$ cat src/rtl/phase_inc_scheduler_pkg.sv
// Shared constants, slot/tag payloads and FSM state type for the phase-increment slot scheduler.
package phase_inc_scheduler_pkg;

    localparam int unsigned NUM_BANKS      = 2;
    localparam int unsigned NUM_OPS        = 18;
    localparam int unsigned BANK_NUM_WIDTH = (NUM_BANKS > 1) ? $clog2(NUM_BANKS) : 1;
    localparam int unsigned OP_NUM_WIDTH   = (NUM_OPS > 1) ? $clog2(NUM_OPS) : 1;
    localparam int unsigned OVR_CNT_WIDTH  = 8;

    // One operator slot address
    typedef struct packed {
        logic [BANK_NUM_WIDTH-1:0] bank;
        logic [OP_NUM_WIDTH-1:0]   op;
    } slot_t;

    // Slot tag travelling alongside the register read / phase-increment pipeline
    typedef struct packed {
        logic  valid;
        slot_t slot;
    } tag_t;

    typedef enum logic [1:0] {
        IDLE  = 2'd0,
        ISSUE = 2'd1,
        DRAIN = 2'd2
    } state_t;

    // True for the final slot of a frame
    function automatic logic is_last_slot(input slot_t s);
        return (s.bank == BANK_NUM_WIDTH'(NUM_BANKS - 1)) &&
               (s.op   == OP_NUM_WIDTH'(NUM_OPS - 1));
    endfunction

endpackage

$ cat src/rtl/phase_inc_scheduler_if.sv
// Read-request and result-tag bundle between the scheduler and the phase datapath.
interface phase_inc_scheduler_if;
    import phase_inc_scheduler_pkg::*;

    logic                      rd_en;
    logic [BANK_NUM_WIDTH-1:0] rd_bank;
    logic [OP_NUM_WIDTH-1:0]   rd_op;
    logic                      res_valid;
    logic [BANK_NUM_WIDTH-1:0] res_bank;
    logic [OP_NUM_WIDTH-1:0]   res_op;
    logic                      frame_done;

    modport master (
        output rd_en, rd_bank, rd_op,
        output res_valid, res_bank, res_op, frame_done
    );

    modport slave (
        input rd_en, rd_bank, rd_op,
        input res_valid, res_bank, res_op, frame_done
    );

endinterface

$ cat src/rtl/phase_inc_scheduler_slot_tag_delay.sv
// Fixed-depth delay line for {valid, slot} tags; depth 0 is a wire.
module phase_inc_scheduler_slot_tag_delay
    import phase_inc_scheduler_pkg::*;
#(
    parameter int unsigned DEPTH = 2
) (
    input  logic clk,
    input  logic reset_n,
    input  tag_t i_tag,
    output tag_t o_tag
);

    generate
        if (DEPTH == 0) begin : g_bypass
            logic w_unused_clk_rst;
            assign w_unused_clk_rst = clk ^ reset_n;
            assign o_tag            = i_tag;
        end else begin : g_pipe
            tag_t r_pipe [DEPTH];

            // Shift tags one stage per cycle; reset drops every in-flight tag
            always_ff @(posedge clk) begin
                if (!reset_n) begin
                    for (int i = 0; i < int'(DEPTH); i++) begin
                        r_pipe[i] <= '0;
                    end
                end else begin
                    r_pipe[0] <= i_tag;
                    for (int i = 1; i < int'(DEPTH); i++) begin
                        r_pipe[i] <= r_pipe[i-1];
                    end
                end
            end

            assign o_tag = r_pipe[DEPTH-1];
        end
    endgenerate

endmodule

$ cat src/rtl/phase_inc_scheduler.sv
// Per-sample slot sequencer: walks bank 0 ops 0..17 then bank 1 ops 0..17 on each
// sample strobe, issues register reads and tags results leaving the phase-increment stage.
// Optional PHASE_SCHED_OVERRUN_CNT_EN adds a saturating count of ignored strobes.
module phase_inc_scheduler
    import phase_inc_scheduler_pkg::*;
#(
    parameter int unsigned RD_LATENCY   = 1,
    parameter int unsigned PIPE_LATENCY = 1
) (
    input  logic                     clk,
    input  logic                     reset_n,
    input  logic                     i_sample_clk_en,
    input  logic                     i_overrun_clr,
    phase_inc_scheduler_if.master    bus,
    output logic                     o_busy,
    output logic                     o_overrun
`ifdef PHASE_SCHED_OVERRUN_CNT_EN
   ,output logic [OVR_CNT_WIDTH-1:0] o_overrun_cnt
`endif
);

    localparam int unsigned TAG_DELAY = RD_LATENCY + PIPE_LATENCY;

    state_t r_state;
    state_t w_state_nxt;
    slot_t  r_cnt;
    slot_t  w_cnt_nxt;
    logic   r_rd_en;
    logic   w_rd_en_nxt;
    slot_t  r_rd_slot;
    slot_t  w_rd_slot_nxt;
    logic   r_busy;
    logic   r_overrun;
    tag_t   w_tag_in;
    tag_t   w_tag_out;
    logic   w_frame_done;
    logic   w_overrun_set;

    // Tag each read with its slot so it emerges alongside the matching phase_inc
    assign w_tag_in = '{valid: r_rd_en, slot: r_rd_slot};

    phase_inc_scheduler_slot_tag_delay #(
        .DEPTH (TAG_DELAY)
    ) u_slot_tag_delay (
        .clk     (clk),
        .reset_n (reset_n),
        .i_tag   (w_tag_in),
        .o_tag   (w_tag_out)
    );

    assign w_frame_done  = w_tag_out.valid && is_last_slot(w_tag_out.slot);
    assign w_overrun_set = i_sample_clk_en && (r_state != IDLE);

    // State, slot counter and registered read request
    always_ff @(posedge clk) begin
        if (!reset_n) begin
            r_state   <= IDLE;
            r_cnt     <= '0;
            r_rd_en   <= 1'b0;
            r_rd_slot <= '0;
            r_busy    <= 1'b0;
        end else begin
            r_state   <= w_state_nxt;
            r_cnt     <= w_cnt_nxt;
            r_rd_en   <= w_rd_en_nxt;
            r_rd_slot <= w_rd_slot_nxt;
            r_busy    <= (w_state_nxt != IDLE);
        end
    end

    // Next-state, slot advance and read issue
    always_comb begin
        w_state_nxt   = r_state;
        w_cnt_nxt     = r_cnt;
        w_rd_en_nxt   = 1'b0;
        w_rd_slot_nxt = '0;
        case (r_state)
            IDLE: begin
                if (i_sample_clk_en) begin
                    w_state_nxt = ISSUE;
                    w_cnt_nxt   = '0;
                end
            end
            ISSUE: begin
                w_rd_en_nxt   = 1'b1;
                w_rd_slot_nxt = r_cnt;
                if (is_last_slot(r_cnt)) begin
                    w_state_nxt = DRAIN;
                    w_cnt_nxt   = '0;
                end else if (r_cnt.op == OP_NUM_WIDTH'(NUM_OPS - 1)) begin
                    w_cnt_nxt.op   = '0;
                    w_cnt_nxt.bank = r_cnt.bank + BANK_NUM_WIDTH'(1);
                end else begin
                    w_cnt_nxt.op = r_cnt.op + OP_NUM_WIDTH'(1);
                end
            end
            DRAIN: begin
                if (w_frame_done) begin
                    w_state_nxt = IDLE;
                end
            end
            default: begin
                w_state_nxt = IDLE;
            end
        endcase
    end

    // Sticky overrun flag; a new overrun wins over a clear in the same cycle
    always_ff @(posedge clk) begin
        if (!reset_n) begin
            r_overrun <= 1'b0;
        end else if (w_overrun_set) begin
            r_overrun <= 1'b1;
        end else if (i_overrun_clr) begin
            r_overrun <= 1'b0;
        end
    end

`ifdef PHASE_SCHED_OVERRUN_CNT_EN
    logic [OVR_CNT_WIDTH-1:0] r_overrun_cnt;

    // Saturating count of ignored strobes; clear plus new overrun leaves one
    always_ff @(posedge clk) begin
        if (!reset_n) begin
            r_overrun_cnt <= '0;
        end else if (i_overrun_clr) begin
            r_overrun_cnt <= w_overrun_set ? OVR_CNT_WIDTH'(1) : '0;
        end else if (w_overrun_set && (r_overrun_cnt != {OVR_CNT_WIDTH{1'b1}})) begin
            r_overrun_cnt <= r_overrun_cnt + OVR_CNT_WIDTH'(1);
        end
    end

    assign o_overrun_cnt = r_overrun_cnt;
`endif

    assign bus.rd_en      = r_rd_en;
    assign bus.rd_bank    = r_rd_slot.bank;
    assign bus.rd_op      = r_rd_slot.op;
    assign bus.res_valid  = w_tag_out.valid;
    assign bus.res_bank   = w_tag_out.slot.bank;
    assign bus.res_op     = w_tag_out.slot.op;
    assign bus.frame_done = w_frame_done;
    assign o_busy         = r_busy;
    assign o_overrun      = r_overrun;

endmodule

$ cat src/flat_wrapper.sv
// flat-port wrapper written by rule: the top's interface ports become plain ports
module phase_inc_scheduler_flat import phase_inc_scheduler_pkg::*;
#(
    parameter int unsigned RD_LATENCY   = 1,
    parameter int unsigned PIPE_LATENCY = 1
)
  (clk, reset_n, i_sample_clk_en, i_overrun_clr, o_busy, o_overrun, bus_rd_en, bus_rd_bank, bus_rd_op, bus_res_valid, bus_res_bank, bus_res_op, bus_frame_done);
  phase_inc_scheduler_if bus_i ();
  input  logic clk;
  input  logic reset_n;
  input  logic i_sample_clk_en;
  input  logic i_overrun_clr;
  output logic o_busy;
  output logic o_overrun;
  output wire logic [$bits(bus_i.rd_en)-1:0] bus_rd_en;
  output wire logic [$bits(bus_i.rd_bank)-1:0] bus_rd_bank;
  output wire logic [$bits(bus_i.rd_op)-1:0] bus_rd_op;
  output wire logic [$bits(bus_i.res_valid)-1:0] bus_res_valid;
  output wire logic [$bits(bus_i.res_bank)-1:0] bus_res_bank;
  output wire logic [$bits(bus_i.res_op)-1:0] bus_res_op;
  output wire logic [$bits(bus_i.frame_done)-1:0] bus_frame_done;
  assign bus_rd_en = bus_i.rd_en;
  assign bus_rd_bank = bus_i.rd_bank;
  assign bus_rd_op = bus_i.rd_op;
  assign bus_res_valid = bus_i.res_valid;
  assign bus_res_bank = bus_i.res_bank;
  assign bus_res_op = bus_i.res_op;
  assign bus_frame_done = bus_i.frame_done;
  phase_inc_scheduler #(.RD_LATENCY(RD_LATENCY), .PIPE_LATENCY(PIPE_LATENCY)) u_core (.clk(clk), .reset_n(reset_n), .i_sample_clk_en(i_sample_clk_en), .i_overrun_clr(i_overrun_clr), .bus(bus_i), .o_busy(o_busy), .o_overrun(o_overrun));
endmodule
$ cat config.mk
export PLATFORM = ihp-sg13g2
export DESIGN_NAME = phase_inc_scheduler_flat
export DESIGN_NICKNAME = d
export VERILOG_FILES = /design/src/rtl/phase_inc_scheduler_pkg.sv /design/src/rtl/phase_inc_scheduler_if.sv /design/src/rtl/phase_inc_scheduler_slot_tag_delay.sv /design/src/rtl/phase_inc_scheduler.sv /design/src/flat_wrapper.sv
export SDC_FILE = /design/constraint.sdc
export NUM_CORES = 1
export LEC_CHECK = 0
export BUFFER_PORTS_ARGS = -buffer_cell sg13g2_buf_2
export CAP_MARGIN = 20
export CELL_PAD_IN_SITES_DETAIL_PLACEMENT = 1
export CELL_PAD_IN_SITES_GLOBAL_PLACEMENT = 1
export CORE_MARGIN = 20
export CORE_UTILIZATION = 48
export DETAILED_ROUTE_END_ITERATION = 8
export PLACE_DENSITY = 0.92
export SLEW_MARGIN = 20
export SYNTH_ARGS = -nofsm -noshare
export SYNTH_HDL_FRONTEND = slang
export SYNTH_SLANG_ARGS = --single-unit
$ cat constraint.sdc
create_clock -name clk -period 2.2 [get_ports clk]
set_clock_uncertainty 0.05 [all_clocks]
set_input_delay 0.11 -clock clk [delete_from_list [all_inputs] [get_ports clk]]
set_output_delay 0.11 -clock clk [all_outputs]
set_load 0.01 [all_outputs]
==> results of run 1 <==
## worst max-delay path: stages, from the launching register on
cell and delay [ns]:
dfrbpq_1 0.22, buf_1 0.15, nand3b_1 0.21, or4_1 0.25, o21ai_1 0.06, or2_1 0.10
## area by class of cell
class	instances	area [sq um]
multi-input cells	66	630
fillers	301	1690
clock inverters	1	5.44
flip-flops and latches	31	1520
clock buffers	9	81.6
inverters	5	27.2
repair buffers	26	234
tie cells	31	225
## worst max-delay path by stage
stage                                 to                                        start
after global placement     u_core.o_busy                            u_core.r_state[1]
after detailed placement   u_core.o_busy                            u_core.r_state[0]
after CTS                 bus_frame_done  u_core.u_slot_tag_delay.g_pipe.r_pipe[0][9]
final                      u_core.o_busy                            u_core.r_state[0]
after floorplan            u_core.o_busy                            u_core.r_state[1]
after global routing      bus_frame_done  u_core.u_slot_tag_delay.g_pipe.r_pipe[0][9]
## power groups by stage
stage	combinational [uW]	sequential, uW	clock, uW
floorplan	23.6	784	0
global placement	30.9	784	0
detailed placement	31.8	785	0
CTS	32.1	773	208
global route	38.6	772	233
finish	33.9	773	200
## per-stage QoR
step                utilization (%)  setup WS [ns]  cells
floorplan                         -           1.28    142
global placement               59.4           1.18    158
detailed placement             59.4           1.09    158
CTS                            61.3           1.06    168
global route                   61.7          0.972    169
finish                         61.7           1.06    169
## cell families after synthesis
| kind of cell | Yosys count |
|---|---|
| AND/OR/NAND/NOR | 53 |
| AO/OA/AOI/OAI | 9 |
| other | 1 |
| multiplexers | 2 |
| XOR/XNOR | 2 |
| flip-flops | 31 |
| buffers and inverters | 14 |
## metal layers
layer   vias to the layer above  global-route usage [%]  routed length (microns)
Metal1                      468                       -                        -
Metal2                      345                    12.9                     2190
Metal3                        4                    6.25                     1320
Metal4                        0                       0                       18
Metal5                        -                       0                        0
## state kept, by name (all words and copies together) (netlist names)
signal,flops
u_core.bus.rd_bank,1
u_core.bus.rd_en,1
u_core.bus.rd_op,5
u_core.o_busy,1
u_core.o_overrun,1
u_core.r_cnt,6
u_core.r_state,2
u_core.u_slot_tag_delay.g_pipe.r_pipe,14
## what timing repair did
item / in CTS / in global routing
endpoints found under the hold margin: 0 / 3
hold buffers: 0 / 1
resized for setup: 0 / 0
## cells in the final DEF (no fill, tap or decap)
| cell type | synthesis | layout |
|---|---|---|
| or2_2 | 1 | 1 |
| a22oi_1 | 1 | 1 |
| nand3_1 | 2 | 2 |
| nand3b_1 | 3 | 3 |
| nand2b_1 | 3 | 3 |
| nor4_1 | 2 | 2 |
| and2_1 | 19 | 19 |
| inv_1 | 5 | 6 |
| mux2_1 | 2 | 2 |
| tiehi | 1 | 31 |
| nor3_1 | 4 | 4 |
| buf_1 | 6 | 5 |
| xor2_1 | 2 | 2 |
| dfrbpq_1 | 31 | 31 |
| nand2_1 | 6 | 6 |
| or2_1 | 2 | 2 |
| dlygate4sd3_1 | 0 | 1 |
| or4_1 | 1 | 1 |
| a221oi_1 | 1 | 1 |
| nor2_1 | 9 | 9 |
| a21oi_1 | 3 | 3 |
| buf_2 | 0 | 29 |
| nor2b_1 | 1 | 1 |
| o21ai_1 | 4 | 4 |
==> flow_metrics.py, run 1 <==
metrics = {
    "clock_network": {
        "clk_latency_ns": 0.23,
        "clk_path_buf_depth": 2,
        "postCtsSetupRepairBufs": 0,
        "cts_tree": "done",
        "numCtsBuffers": 9,
        "htreeDepth": 3,
        "cts_root_buf": "buf_2",
        "clk_pin_slew_ns": 0.05,
        "clock_sinks": 31,
    },
    "grt": {
        "grt_pass1_vias": 886,
        "gr-usage-all-layers_pct": 4.57,
        "grt_pass1_wl_microns": 5720,
        "globalRoute.totalOverflow": 0,
        "grt_max_degree": 9,
        "antenna_found_initial": 0,
    },
    "routing": {
        "wirelength_microns": 3540,
        "wl_per_cell_microns": 20.9,
        "drt_pass1_iterations": 4,
        "vias": 817,
        "antenna_left": 0,
        "viasPerCell": 4.83,
        "drt_iter0_drc": 44,
        "drc": 0,
    },
    "logic_synthesis": {
        "ys.flop_type": "dfrbpq_1",
        "synth-seq-area-share_pct": 66.4,
        "ys_warn_count": 1,
        "synthXorXnorAreaFrac_pct": 1.27,
        "synth-compound-area-share_pct": 3.88,
        "synth_commonest_cells": "dfrbpq_1, and2_1, nor2_1, buf_1, nand2_1",
        "synth.most_common_cell": "dfrbpq_1",
        "synth_cell_types": 24,
        "netlist_area_sq_um": 2290,
        "synth_comb_area_leader": "simple AND/OR/NAND/NOR gates",
        "netlist_instances": 112,
        "ys_ff_latch": 31,
        "synth-simple-area-share_pct": 20.8,
        "synth.avg_cell_area_sq_um": 20.4,
        "muxShareOfSynthArea_pct": 1.59,
        "synth_top_area_share_pct": 66.4,
        "synth_area_leaders": "dfrbpq_1, and2_1, nor2_1",
        "yosys.area.top_type": "dfrbpq_1",
    },
    "setup_path": {
        "r2r_slack_ns": 1.06,
        "start_kind": "register",
        "cp.required_ns": 2.27,
        "r2r-start": "u_core.r_state[0]",
        "critPathCaptureType": "register",
        "worstPathArrival_ns": 1.21,
        "r2r-end": "u_core.o_busy",
        "critPathMaxFanout": 6,
        "path_class": "reg2reg",
        "r2r_cells": 5,
    },
    "sta": {
        "slew_headroom_pct": 87.9,
        "slew_violations": 0,
        "fin_crit_ns": 1.14,
        "fmax_mhz": 875,
        "timing.hold.ws_ns": 0.0352,
        "worstMarginPinSlew_ns": 0.303,
        "setup-violations-final": 0,
        "hold_viol_final": 0,
        "rsz0062_at_grt": "false",
        "finalCritPeriodShare_pct": 51.9,
        "drv_fanout": 0,
        "tns_ns": 0,
    },
    "cells_and_area": {
        "fin_area_sq_um": 2720,
        "syn_to_final_growth_pct": 19.0,
        "layout.nets": 174,
        "drive_above_1_share_pct": 17.8,
        "diodes": 0,
    },
    "placement": {
        "placed_cell_area_sq_um": 2620,
        "numPortBuffers": 20,
        "hpwlAfterDp_microns": 2790,
        "gp_congestion": 0.521,
    },
    "worst_hold_path": {
        "whs_endpoint": "u_core.o_overrun",
        "whs_path_depth": 3,
        "min-delay-start": "i_overrun_clr",
        "hold_class": "in2reg",
    },
    "pwr": {
        "seqPwrFrac_pct": 76.8,
        "power.share.switching_pct": 14.4,
        "finalPower_uw": 1010,
        "power_frac_comb_pct": 3.4,
        "power_density_nw_per_um2": 370,
        "power_frac_clock_pct": 19.9,
        "intPower_uw": 863,
        "p_leak_uw": 0.0958,
        "power_switching_uw": 145,
        "vdd_drop_max_uv": 2540,
    },
    "die": {
        "well_tap_count": 0,
        "die_h_microns": 109,
        "die_area_sq_um": 11900,
        "initial_utilization_pct": 51.9,
        "core_area_sq_um": 4410,
        "dieWidth_microns": 109,
        "ioPinCount": 21,
        "num_rows": 17,
    },
    "job": {
        "maxCapViolCount": 0,
    },
    "run_status": {
        "status": "finished, final reports clean",
    },
}
Note: power is estimated with default switching activity, not from simulation.
==> run 2: changes to the inputs <==
--- a/config.mk
+++ b/config.mk
@@ -10,9 +10,9 @@
 export CELL_PAD_IN_SITES_DETAIL_PLACEMENT = 1
 export CELL_PAD_IN_SITES_GLOBAL_PLACEMENT = 1
 export CORE_MARGIN = 20
-export CORE_UTILIZATION = 48
+export CORE_UTILIZATION = 45
 export DETAILED_ROUTE_END_ITERATION = 8
-export PLACE_DENSITY = 0.92
+export PLACE_DENSITY = 0.87
 export SLEW_MARGIN = 20
 export SYNTH_ARGS = -nofsm -noshare
 export SYNTH_HDL_FRONTEND = slang
==> constraint.sdc (replaced) <==
create_clock -name clk -period 1.1 [get_ports clk]
set_clock_uncertainty 0.05 [all_clocks]
set_input_delay 0.055 -clock clk [delete_from_list [all_inputs] [get_ports clk]]
set_output_delay 0.055 -clock clk [all_outputs]
set_load 0.01 [all_outputs]
==> flow_metrics.py, run 2 (synthesis gave the netlist of run 1 again) <==
metrics = {
    "run_status": {
        "status": "finished, final reports clean",
    },
    "grt": {
        "grt_max_degree": 9,
        "antenna_found_initial": 0,
        "grt_pass1_wl_microns": 5710,
        "globalRoute.totalOverflow": 0,
        "gr-usage-all-layers_pct": 4.43,
        "grt_pass1_vias": 890,
    },
    "setup_path": {
        "critPathCaptureType": "register",
        "critPathMaxFanout": 6,
        "start_kind": "register",
        "cp.required_ns": 1.14,
        "worstPathArrival_ns": 1.07,
        "path_class": "reg2reg",
    },
    "clock_network": {
        "clk_pin_slew_ns": 0.04,
        "htreeDepth": 3,
        "clock_sinks": 31,
        "numCtsBuffers": 9,
        "clk_path_buf_depth": 2,
        "cts_root_buf": "buf_4",
        "clk_latency_ns": 0.21,
        "cts_tree": "done",
    },
    "routing": {
        "antenna_left": 0,
        "wl_per_cell_microns": 20.6,
        "wirelength_microns": 3550,
        "viasPerCell": 4.97,
        "drt_iter0_drc": 66,
        "drt_pass1_iterations": 3,
        "drc": 0,
        "vias": 854,
    },
    "sta": {
        "tns_ns": 0,
        "worstMarginPinSlew_ns": 0.170,
        "drv_fanout": 0,
        "rsz0062_at_grt": "false",
        "fin_crit_ns": 1.02,
        "hold_viol_final": 0,
        "finalCritPeriodShare_pct": 93.1,
        "slew_headroom_pct": 93.2,
        "slew_violations": 0,
        "setup-violations-final": 0,
        "fmax_mhz": 976,
    },
    "placement": {
        "dpl.cell_count": 159,
        "numPortBuffers": 20,
        "hpwlAfterDp_microns": 2780,
        "gp_congestion": 0.490,
    },
    "cells_and_area": {
        "regArea_sq_um": 1520,
        "syn_to_final_growth_pct": 24.1,
        "layout.nets": 177,
        "diodes": 0,
        "top_register": "u_core.u_slot_tag_delay.g_pipe.r_pipe",
        "largest_reg_flops": 14,
        "fin_cells": 172,
        "multi_input_area_sq_um": 651,
        "drive_above_1_share_pct": 19.2,
        "final_cell_mix": "dfrbpq_1, tiehi, buf_2, and2_1, buf_4",
        "fillers": 311,
        "final_util_pct": 58.7,
    },
    "die": {
        "initial_utilization_pct": 47.3,
        "core_area_sq_um": 4830,
        "die_h_microns": 111,
        "well_tap_count": 0,
        "dieWidth_microns": 111,
        "num_rows": 18,
        "die_area_sq_um": 12400,
        "ioPinCount": 21,
    },
    "pwr": {
        "power_density_nw_per_um2": 766,
        "p_leak_uw": 0.121,
        "vdd_drop_max_uv": 6550,
    },
    "job": {
        "maxCapViolCount": 0,
    },
    "worst_hold_path": {
        "hold_class": "in2reg",
    },
}
run 2: worst max-delay path, cell delays in order (launching register included):
cell and delay (ns):
dfrbpq_1 0.25, nand3_1 0.19, nor4_2 0.16, xor2_1 0.15, and2_1 0.10
run 2: what timing repair did:
action | in CTS | in global routing
hold buffers | 3 | 0
setup buffers | 0 | 0
endpoints found under the hold margin | 5 | 0
gates resized for setup | 0 | 4
endpoints found under the setup margin | 0 | 3
run 2: per-layer routing:
layer | up-vias | GRT usage (%) | routed length (microns)
Metal4 | 0 | 0 | 10
Metal2 | 373 | 12.1 | 2120
Metal1 | 476 | - | -
Metal3 | 5 | 6.37 | 1420
Metal5 | - | 0 | 0
run 2: power breakdown:
part | switching [uW] | internal [uW] | total, uW
Clock | 249 | 301 | 551
Combinational | 42.0 | 29.0 | 71.0
Sequential | 9.66 | 1540 | 1550
Total | 301 | 1870 | 2180
run 2: final timing paths:
path                            slack, ns                                   startpoint  cells after the start                                      endpoint
worst max-delay path                 0.08                              u_core.r_cnt[2]                      4                               u_core.r_cnt[4]
worst min-delay path                 0.06                              i_sample_clk_en                      3                               u_core.r_cnt[4]
worst max register to register       0.08                              u_core.r_cnt[2]                      4                               u_core.r_cnt[4]
worst min register to register       0.21  u_core.u_slot_tag_delay.g_pipe.r_pipe[0][4]                      1  u_core.u_slot_tag_delay.g_pipe.r_pipe[0][11]
run 2: area by class of cell:
cell class	count	area share, %
inverters	5	0.958
multi-input cells	66	22.9
repair buffers	29	9.90
flip-flops and latches	31	53.5
clock inverters	1	0.192
clock buffers	9	4.60
tie cells	31	7.92
run 2: metrics by stage:
step | hold slack [ns] | setup slack, ns | total power (uW) | instance area, sq um
3_5_place_dp | 0.203 | 0.0387 | 1630 | 2630
6_report | 0.0552 | 0.0757 | 2180 | 2840
5_1_grt | 0.0416 | 0.00273 | 2250 | 2840
4_1_cts | 0.0487 | 0.0191 | 2190 | 2810
2_1_floorplan | 0.119 | 0.181 | 1610 | 2510
3_3_place_gp | 0.201 | 0.109 | 1630 | 2630
==> run 3: changes to the inputs <==
==> constraint.sdc (replaced) <==
create_clock -name clk -period 1.1 [get_ports clk]
set_clock_uncertainty 0.05 [all_clocks]
set_input_delay 0.055 -clock clk [delete_from_list [all_inputs] [get_ports clk]]
set_output_delay 0.055 -clock clk [all_outputs]
set_load 0.1 [all_outputs]
==> flow_metrics.py, run 3 (synthesis gave the netlist of run 1 again) <==
metrics = {
    "cells_and_area": {
        "fillers": 319,
        "diodes": 0,
        "fin_area_sq_um": 2880,
        "drive_above_1_share_pct": 19.3,
        "final_cell_mix": "tiehi, dfrbpq_1, and2_1, buf_2, buf_4",
        "largest_reg_flops": 14,
        "top_register": "u_core.u_slot_tag_delay.g_pipe.r_pipe",
        "final_common_cell": "tiehi",
        "syn_to_final_growth_pct": 25.7,
        "layout.nets": 176,
    },
    "die": {
        "well_tap_count": 0,
        "core_area_sq_um": 4830,
        "die_area_sq_um": 12400,
        "ioPinCount": 21,
        "die_h_microns": 111,
        "dieWidth_microns": 111,
        "num_rows": 18,
        "initial_utilization_pct": 47.3,
    },
    "grt": {
        "gr-usage-all-layers_pct": 4.67,
        "antenna_found_initial": 0,
        "grt_pass1_wl_microns": 6080,
        "grt_pass1_vias": 933,
        "grt_max_degree": 9,
        "globalRoute.totalOverflow": 0,
    },
    "placement": {
        "hpwlAfterDp_microns": 2780,
        "gp_congestion": 0.490,
        "numPortBuffers": 20,
        "placed_cell_area_sq_um": 2630,
        "pre_cts_ws_ns": 0.120,
    },
    "sta": {
        "drv_fanout": 0,
        "timing.hold.ws_ns": 0.211,
        "slew_violations": 0,
        "setup-violations-final": 0,
        "slew_headroom_pct": 91.0,
        "worstMarginPinSlew_ns": 0.226,
        "fin_crit_ns": 1.01,
        "finalCritPeriodShare_pct": 92.2,
        "fmax_mhz": 986,
        "rsz0062_at_grt": "false",
        "hold_viol_final": 0,
        "tns_ns": 0,
        "finalWorstSetupSlack_ns": 0.0855,
    },
    "clock_network": {
        "clk_pin_slew_ns": 0.04,
        "clock_sinks": 31,
        "cts_root_buf": "buf_4",
        "clk_path_buf_depth": 2,
        "cts_tree": "done",
        "htreeDepth": 3,
        "clk_latency_ns": 0.21,
        "numCtsBuffers": 9,
    },
    "setup_path": {
        "cpPeakStageDelay_ns": 0.38,
        "worstPathCellList": "buf_4 > o21ai_1 > a21oi_1 > dlygate4sd3_1",
        "cp.required_ns": 1.15,
        "worstPathArrival_ns": 1.06,
        "start_kind": "register",
        "critPathMaxFanout": 8,
        "critPathCaptureType": "register",
        "crit_slowest_cell": "dlygate4sd3_1",
        "path_class": "reg2reg",
    },
    "routing": {
        "antenna_left": 0,
        "wirelength_microns": 3740,
        "wl_per_cell_microns": 21.2,
        "wl_metal4_microns": 47,
        "drc": 0,
        "route.metal3.wl_microns": 1390,
        "wl_metal2_microns": 2300,
        "viasPerCell": 4.88,
        "drt_pass1_iterations": 4,
        "vias": 858,
        "drt_iter0_drc": 72,
    },
    "pwr": {
        "finalPower_uw": 2270,
        "p_leak_uw": 0.118,
        "vdd_drop_max_uv": 3130,
        "power_density_nw_per_um2": 789,
    },
    "run_status": {
        "status": "finished, final reports clean",
    },
    "job": {
        "maxCapViolCount": 0,
    },
    "worst_hold_path": {
        "hold_class": "reg2reg",
    },
}
==> run 3: changes by cell type in the layout (fill, tap and decap cells not counted) <==
| cell | previous run | this run |
|---|---|---|
| buf_2 | 20 | 19 |
| buf_1 | 5 | 9 |
| nor4_1 | 0 | 1 |
| dfrbpq_1 | 31 | 29 |
| dfrbpq_2 | 0 | 2 |
| buf_8 | 0 | 1 |
| nor4_2 | 2 | 1 |
==> run 3: metrics by stage <==
stage | cells | utilization [%]
floorplan | 142 | -
global placement | 158 | 54.5
finish | 176 | 59.5
CTS | 176 | 59.2
global route | 176 | 59.5
detailed placement | 158 | 54.5
==> run 3: per-layer routing <==
| metal | up-vias | global-route usage, % | part of all wire (%) |
|---|---|---|---|
| Metal1 | 477 | - | - |
| Metal2 | 370 | 13.1 | 61 |
| Metal3 | 11 | 6.48 | 37 |
| Metal4 | 0 | 0 | 1.3 |
| Metal5 | - | 0 | 0 |
==> run 3: final timing paths <==
kind / from / slack, ns / to / depth (start not counted)
worst max-delay path: u_core.r_state[1] / 0.09 / u_core.o_overrun / 4
worst min-delay path: u_core.u_slot_tag_delay.g_pipe.r_pipe[0][2] / 0.21 / u_core.u_slot_tag_delay.g_pipe.r_pipe[0][9] / 1
worst max register to register: u_core.r_state[1] / 0.09 / u_core.o_overrun / 4
worst min register to register: u_core.u_slot_tag_delay.g_pipe.r_pipe[0][2] / 0.21 / u_core.u_slot_tag_delay.g_pipe.r_pipe[0][9] / 1
==> run 3: repair_timing <==
action | CTS | global route
hold buffers | 3 | 0
resized for setup | 1 | 3
endpoints found under the setup margin | 1 | 2
setup buffers | 0 | 0
endpoints found under the hold margin | 2 | 0
pin swaps | 0 | 2
==> run 3: layout make-up <==
| type | count | area [sq um] | area share [%] |
|---|---|---|---|
| Timing Repair Buffer | 28 | 288 | 10.0 |
| Tie cell | 31 | 225 | 7.82 |
| Multi-Input combinational cell | 66 | 640 | 22.3 |
| Clock inverter | 1 | 5.44 | 0.189 |
| Clock buffer | 14 | 167 | 5.80 |
| Sequential cell | 31 | 1520 | 52.9 |
| Inverter | 5 | 27.2 | 0.946 |
==> run 3: report_power, final <==
group | total (uW) | internal, uW | switching, uW
Sequential | 1550 | 1540 | 8.99
Combinational | 98.5 | 28.7 | 69.8
Clock | 619 | 352 | 266
==> run 3: worst max-delay path, delay by kind of cell, from the launching register on <==
kind	cells	cell delay, ns
flops	1	0.20
compound gates	2	0.18
buf+inv	2	0.48
